`src/rtl/serial_adder_pkg.sv`:
```
// -----------------------------------------------------------------------------
// serial_adder_pkg
// Shared types and defaults for the bit-serial adder controller.
//   state_t       : controller FSM state (IDLE / RUN / DONE), 2-bit encoding
//   DEFAULT_WIDTH : default operand/result width
// -----------------------------------------------------------------------------
package serial_adder_pkg;

    localparam int DEFAULT_WIDTH = 32;

    typedef enum logic [1:0] {
        IDLE = 2'd0,
        RUN  = 2'd1,
        DONE = 2'd2
    } state_t;

endpackage : serial_adder_pkg

```
`src/rtl/bit_slice_adder.sv`:
```
// -----------------------------------------------------------------------------
// bit_slice_adder
// Combinational one-bit full adder built from two half-adder stages and an OR.
// Ports:
//   a, b  : operand bits
//   c     : carry in
//   sum   : a ^ b ^ c
//   cout  : (a & b) | (c & (a ^ b))
// -----------------------------------------------------------------------------
module bit_slice_adder (
    input  logic a,
    input  logic b,
    input  logic c,
    output logic sum,
    output logic cout
);

    logic p;   // first half-adder sum (propagate)
    logic g1;  // first half-adder carry (generate)
    logic g2;  // second half-adder carry

    assign p    = a ^ b;
    assign g1   = a & b;
    assign sum  = p ^ c;
    assign g2   = p & c;
    assign cout = g1 | g2;

endmodule : bit_slice_adder

```
`src/rtl/serial_adder_ctrl.sv`:
```
// -----------------------------------------------------------------------------
// serial_adder_ctrl
// Bit-serial adder controller: one full-adder slice is stepped across a
// WIDTH-bit operand pair, LSB first, one bit per clock.
//
// Optional feature macro: SERIAL_ADDER_SUB_EN
//   When defined, adds input i_sub; with i_sub=1 the result is A-B
//   (B inverted, carry-in forced to 1, i_cin ignored, o_cout=1 => no borrow).
//
// Ports:
//   clk, rst_n         : clock, asynchronous active-low reset
//   i_valid / o_ready  : operand handshake (i_a, i_b, i_cin [, i_sub])
//   o_valid / i_ready  : result handshake (o_sum, o_cout)
//   o_busy             : high while the serial add is running
// -----------------------------------------------------------------------------
module serial_adder_ctrl
    import serial_adder_pkg::*;
#(
    parameter int WIDTH = DEFAULT_WIDTH
) (
    input  logic             clk,
    input  logic             rst_n,
    input  logic             i_valid,
    output logic             o_ready,
    input  logic [WIDTH-1:0] i_a,
    input  logic [WIDTH-1:0] i_b,
    input  logic             i_cin,
`ifdef SERIAL_ADDER_SUB_EN
    input  logic             i_sub,
`endif
    output logic             o_valid,
    input  logic             i_ready,
    output logic [WIDTH-1:0] o_sum,
    output logic             o_cout,
    output logic             o_busy
);

    localparam int CW = $clog2(WIDTH);
    localparam logic [CW-1:0] LAST = CW'(WIDTH - 1);

    state_t           state;
    logic [WIDTH-1:0] a_sh;
    logic [WIDTH-1:0] b_sh;
    logic [WIDTH-1:0] sum_sh;
    logic             carry;
    logic [CW-1:0]    cnt;

    logic             slice_sum;
    logic             slice_cout;
    logic [WIDTH-1:0] b_load;
    logic             cin_load;

    bit_slice_adder u_slice (
        .a    (a_sh[0]),
        .b    (b_sh[0]),
        .c    (carry),
        .sum  (slice_sum),
        .cout (slice_cout)
    );

    // Operand B and carry as loaded at accept; subtraction is A + ~B + 1.
    // NOTE: every always_comb output gets a default first so no latch is inferred.
    always_comb begin
        b_load   = i_b;
        cin_load = i_cin;
`ifdef SERIAL_ADDER_SUB_EN
        if (i_sub) begin
            b_load   = ~i_b;
            cin_load = 1'b1;
        end
`endif
    end

    // The result shift register and carry are presented directly; they are
    // only meaningful (and held stable) while o_valid is high.
    assign o_sum  = sum_sh;
    assign o_cout = carry;

    // NOTE: sequential state uses non-blocking assignments only, so every
    // register in this block sees the pre-edge value of every other one.
    // NOTE: the shift registers are reset too, since o_sum/o_cout expose them
    // and must read zero out of reset.
    always_ff @(posedge clk or negedge rst_n) begin
        if (!rst_n) begin
            state   <= IDLE;
            a_sh    <= '0;
            b_sh    <= '0;
            sum_sh  <= '0;
            carry   <= 1'b0;
            cnt     <= '0;
            o_ready <= 1'b1;
            o_valid <= 1'b0;
            o_busy  <= 1'b0;
        end else begin
            case (state)
                IDLE: begin
                    // o_ready is high throughout IDLE, so i_valid alone is the accept.
                    if (i_valid) begin
                        a_sh    <= i_a;
                        b_sh    <= b_load;
                        carry   <= cin_load;
                        sum_sh  <= '0;
                        cnt     <= '0;
                        state   <= RUN;
                        o_ready <= 1'b0;
                        o_busy  <= 1'b1;
                    end
                end

                RUN: begin
                    a_sh   <= a_sh >> 1;
                    b_sh   <= b_sh >> 1;
                    sum_sh <= {slice_sum, sum_sh[WIDTH-1:1]};
                    carry  <= slice_cout;
                    // Stop on the last bit rather than wrapping the counter.
                    if (cnt == LAST) begin
                        state   <= DONE;
                        o_busy  <= 1'b0;
                        o_valid <= 1'b1;
                    end else begin
                        cnt <= cnt + 1'b1;
                    end
                end

                DONE: begin
                    if (i_ready) begin
                        state   <= IDLE;
                        o_valid <= 1'b0;
                        o_ready <= 1'b1;
                    end
                end

                default: begin
                    state   <= IDLE;
                    o_ready <= 1'b1;
                    o_valid <= 1'b0;
                    o_busy  <= 1'b0;
                end
            endcase
        end
    end

endmodule : serial_adder_ctrl
```
`config.mk`:
```
export PLATFORM = ihp-sg13g2
export DESIGN_NAME = serial_adder_ctrl
export DESIGN_NICKNAME = d
export VERILOG_FILES = /design/src/rtl/serial_adder_pkg.sv /design/src/rtl/bit_slice_adder.sv /design/src/rtl/serial_adder_ctrl.sv
export SDC_FILE = /design/constraint.sdc
export NUM_CORES = 1
export LEC_CHECK = 0
export CAP_MARGIN = 10
export CORE_ASPECT_RATIO = 2
export CORE_MARGIN = 20
export CORE_UTILIZATION = 50
export CTS_BUF_LIST = sg13g2_buf_2
export CTS_CLUSTER_DIAMETER = 80
export DETAILED_ROUTE_END_ITERATION = 10
export DONT_BUFFER_PORTS = 1
export PLACE_DENSITY_LB_ADDON = 0.1
export SLEW_MARGIN = 20
export SYNTH_ARGS = -nofsm -noshare
export SYNTH_HDL_FRONTEND = slang
export SYNTH_HIERARCHICAL = 1
export SYNTH_SLANG_ARGS = --single-unit
```
`constraint.sdc`:
```
create_clock -name clk -period 1 [get_ports clk]
set_input_delay 0.2 -clock clk [delete_from_list [all_inputs] [get_ports clk]]
set_output_delay 0.2 -clock clk [all_outputs]
set_load 0.01 [all_outputs]
```
-- Word level (Yosys, flattened, before mapping)
Cells that the tools add are included.
- memories kept: 0
- output and inout bits: 36
- bits in read-only memories: 0
- bits in latches: 0
- bits in registers: 107
- logic and storage cells: 57
- memory bits (writable): 0
- mux-type cells: 24
- reduce and logical (&&, ||, !) cells: 8
- equality and inequality tests: 7
- order comparisons: 0
- add/subtract/negate cells: 1
- bitwise gates (word level): 8
- divide/modulo/power cells: 0
- shift operators: 0
- multipliers: 0
- operators by type and width (cell ; count):
    one-hot mux 32 bit (2 select lines) ; 3
    2-to-1 mux 32 bit ; 3
    AND reduction 3 bit ; 5
    2-to-1 mux 5 bit ; 2
    one-hot mux 5 bit (2 select lines) ; 1
    one-hot mux 1 bit (3 select lines) ; 3
    != test 2 bit (second input constant) ; 4
    2-to-1 mux 1 bit ; 7
    2-to-1 mux 2 bit ; 3
    one-hot mux 2 bit (3 select lines) ; 1
    adder 5 x 1 -> 5 bit (second input constant) ; 1
    == test 5 bit (second input constant) ; 1
    inverter 1 bit ; 3
    AND 1 bit ; 2
    == test 2 x 1 -> 1 bit (second input constant) ; 1
    == test 2 bit (second input constant) ; 1
    logical NOT 2 bit ; 1
    one-hot mux 1 bit (2 select lines) ; 1
    AND reduction 2 bit ; 1
    nonzero test 2 bit ; 1
    bitwise XOR 1 bit ; 2
    bitwise OR 1 bit ; 1

-- Logic depth before layout (Yosys ltp)
- word-level depth: 4
- gate-level depth with buffers: 6

-- Modules after synthesis
Netlist, hierarchy kept.
- by module, submodules not included (module ; cells each ; seq. area each (sq um) ; area an instance (sq um) ; times used):
    serial_adder_ctrl ; 391 ; 5241.8 ; 9329.6 ; 1
    bit_slice_adder ; 5 ; 0.0 ; 52.6 ; 1

-- Least setup slack after synthesis
Ideal clock, no wire load.
- kind: flip-flop to flip-flop
- start: register state[1]
- end: register carry, in the netlist o_cout
- data required time: 0.878 ns
- stages on the path, launching flop included: 7
- data arrival time: 0.810 ns
- path slack: 0.068 ns
- buffers on the path: 3
- library setup time: 0.122 ns
- cell sequence: dfrbpq_1 > buf_16 > nand2b_2 > buf_16 > buf_16 > mux2_1 > mux2_1
- longest elaborated chain between the ends: 3
- RTL lines (what ; line ; text):
    from (decl) ; serial_adder_ctrl.sv:41 ; state_t state;
    from (signal assigned) ; serial_adder_ctrl.sv:85 ; state <= IDLE;
    from (signal assigned) ; serial_adder_ctrl.sv:104 ; state <= RUN;
    from (signal assigned) ; serial_adder_ctrl.sv:117 ; state <= DONE;
    == test 2 x 1 -> 1 bit or logical NOT 2 bit (tied branches) ; serial_adder_ctrl.sv:95 ; case (state)
    nonzero test 2 bit (no source line) or != test 2 bit (tied branches) ; -- ;
    AND reduction 2 bit (no source line) ; -- ;
    to (signal assigned) ; serial_adder_ctrl.sv:101 ; carry <= cin_load;
    to (signal assigned) ; serial_adder_ctrl.sv:114 ; carry <= slice_cout;
    to (decl) ; serial_adder_ctrl.sv:45 ; logic carry;
Parallel ways exist; a longest one is shown, timed or not.
A chain may end at the register's enable or synchronous reset.

-- Final worst setup path
- start: register state[1]
- end: register b_sh[11]
- longest elaborated chain between the ends: 3
- RTL lines (what ; line ; text):
    == test 2 x 1 -> 1 bit or logical NOT 2 bit (tied branches) ; serial_adder_ctrl.sv:95 ;
    nonzero test 2 bit (no source line) or != test 2 bit (tied branches) ; -- ;
    AND reduction 2 bit (no source line) ; -- ;
    to (signal assigned) ; serial_adder_ctrl.sv:100 ; b_sh <= b_load;
    to (signal assigned) ; serial_adder_ctrl.sv:112 ; b_sh <= b_sh >> 1;
    to (decl) ; serial_adder_ctrl.sv:43 ; logic [WIDTH-1:0] b_sh;
Parallel ways exist; a longest one is shown, timed or not.

==> results.toml <==
[place]
hpwlAfterDp_um = 11600
io_buffers = 0
place_ws_ns = 0.0218
finalWeightedCongestion = 0.522

[cells_and_area]
antennaDiodeCount = 0
final_cell_mix = "127 x mux2_1, 106 x dfrbpq_1, 59 x dlygate4sd3_1, 58 x o21ai_1, 27 x inv_1"
final_common_cell = "mux2_1"
fillers = 914
syn_to_final_growth_pct = 11.7
fin_nets = 564
drive_gt1_frac = 0.102
fin_util = 0.575

[global_routing]
grt_util_metal3 = 0.112
grtUsagemetal2 = 0.180
antenna_found_initial = 0
grtUsagemetal4 = 0
grt_overflow = 0
grtUsageTotal = 0.0707
grt_pass1_wl_um = 24300
grt_pass1_vias = 3265
grt_max_degree = 82
grt.busiest_layer = "Metal2"

[sta]
hold_ws_ns = 0.0586
worst-slew-pin-transition_ns = 0.572
hold_violations = 0
fin_ws_ns = 0.0649
layout_min_cycle_time_ns = 0.935
min_period_over_period = 0.935
fmax_mhz = 1070
clock_skew_ns = 0.0147
max_slew_margin = 0.772
rsz0062_at_grt = "true"
drv_fanout = 6
maxSlewViolCount = 0
setup_viol = 0

[worst_setup_path]
r2r_slack_ns = 0.06
crit_type = "reg -> reg"
slowest_delay_ns = 0.20
crit_required_ns = 1.26
cp_slowest_cell = "dfrbpq_1"
worstPathCellList = "buf_1 -> nor2_2 -> buf_2 -> buf_2 -> mux2_1"
crit_fanout = 5
startpoint_type = "flop"
critical_path_arrival_ns = 1.19
r2r_start = "state[1]"
startpoint = "state[1]"
end_kind = "flop"
cp_common_cell = "buf_2"
path_delay_family = "buffers and inverters"
cp_num_buf_inv = 3

[synthesis]
ys_seq_area_frac = 0.559
ys_ff_latch = 107
syn_avg_cell_area_um2 = 23.7
synth_warnings = 4
synthTopCellsByArea = "dfrbpq_1 56%, mux2_1 25%, o21ai_1 5.6%"
syn_inst = 396
synthDistinctLibCells = 26
yosysTopAreaCell = "dfrbpq_1"
syn-cell-area_um2 = 9380
synth_top_area_frac = 0.559
syn_nets = 465

[worst_hold_path]
hold_path.class = "in -> reg"
hold_path_startpoint = "i_b[16]"

[floorplanning]
fp.dieArea_um2 = 32000
die_x_um = 137
core_area_um2 = 18200
io_pins = 105
rows = 50
tap_cells = 0
initial_core_util = 0.515
die_h_um = 234

[clocking]
root_buffer = "buf_2"
h-tree-depth = 4
clk_pin_slew_ns = 0.08
cts_max_path_buffers = 2
cts_buffers = 17
cts.sinks = 107
cts_tree = "built"
insertion_delay_ns = 0.37

[drt]
drtIter0Drc = 151
routed_via_density = 6.38
routedWlPerCell_um = 33.3
drc = 0
num_vias = 3175
ant_nets = 0
dr.pass1.iters = 4
totalWireLength_um = 16600

[flow_run]
maxCapViolations = 0

[power_and_ir_drop]
powerDensity_nw_per_um2 = 1610
p_leak_nw = 564
peakVddDrop_uv = 16900
finalPower_w = 0.0169

[run_status]
violations = "max-fanout violations"
status = "finished, violations left"
## cell families after synthesis
family                    after synthesis  synth area share
muxes                                 127             0.246
DFF                                   107             0.559
AOI/OAI and AO/OA                      64            0.0626
buffers and inverters                  49            0.0874
and+or+nand+nor                        47            0.0425
xor gates and xnor gates                2           0.00309
## repair_timing
action	CTS	global route
setup buffers	0	2
hold buffers	6	53
hold endpoints to repair	7	58
resized for setup	0	12
setup endpoints to repair	0	63
## power by group
part / internal, W / switching (W)
clock network: 0.000349 / 0.000895
logic: 0.00393 / 0.00220
registers: 0.00861 / 0.000931
## registers in the layout, indices dropped and copies added (netlist names)
signal   count
o_cout       1
o_busy       1
cnt          5
state        2
b_sh        32
o_ready      1
o_sum       32
o_valid      1
a_sh        32
## layer usage
| layer | part of all wire | wire length, um |
|---|---|---|
| Metal4 | 0.0087 | 145 |
| Metal5 | 0 | 0 |
| Metal2 | 0.52 | 8700 |
| Metal3 | 0.47 | 7740 |
## synth_stat cells
cell type and instances:
and3_1 1, mux2_1 127, a21oi_1 3, inv_1 22, buf_16 9, nand2b_2 1, nand4_1 1, buf_2 1
nor2_2 1, xnor2_1 2, buf_1 5, nor2b_2 1, o21ai_1 58, buf_8 8, nor2b_1 1, nand2_1 23
nor3_2 1, nor2_1 5, dfrbpq_1 107, nand2b_1 4, buf_4 4, nand3_1 4, a22oi_1 2, and2_1 3
a21o_1 1, nor3_1 1
## through the flow
stage | instances | cell area (um2) | TNS, ns
finish | 498 | 10500 | 0
global route | 498 | 10500 | -0.00897
CTS | 440 | 9530 | 0
detailed placement | 412 | 9260 | 0
global placement | 412 | 9260 | 0
floorplan | 396 | 9380 | 0
## path summary, 6_finish.rpt
path / to / cells after the start
min reg2reg: a_sh[31] / 1
min: b_sh[16] / 2
max: b_sh[11] / 5
min in group asynchronous: o_sum[23] / 1
max reg2reg: b_sh[11] / 5
max in group asynchronous: a_sh[16] / 1
## area by class of cell
class	count	area [um2]	share of cell area
inverter	22	120	0.0114
clock inverter	5	27.2	0.00260
sequential	107	5240	0.500
clock buffer	17	154	0.0147
timing repair buffer	107	1610	0.154
multi-input combinational	240	3320	0.317
(Power assumes the default switching activity.)
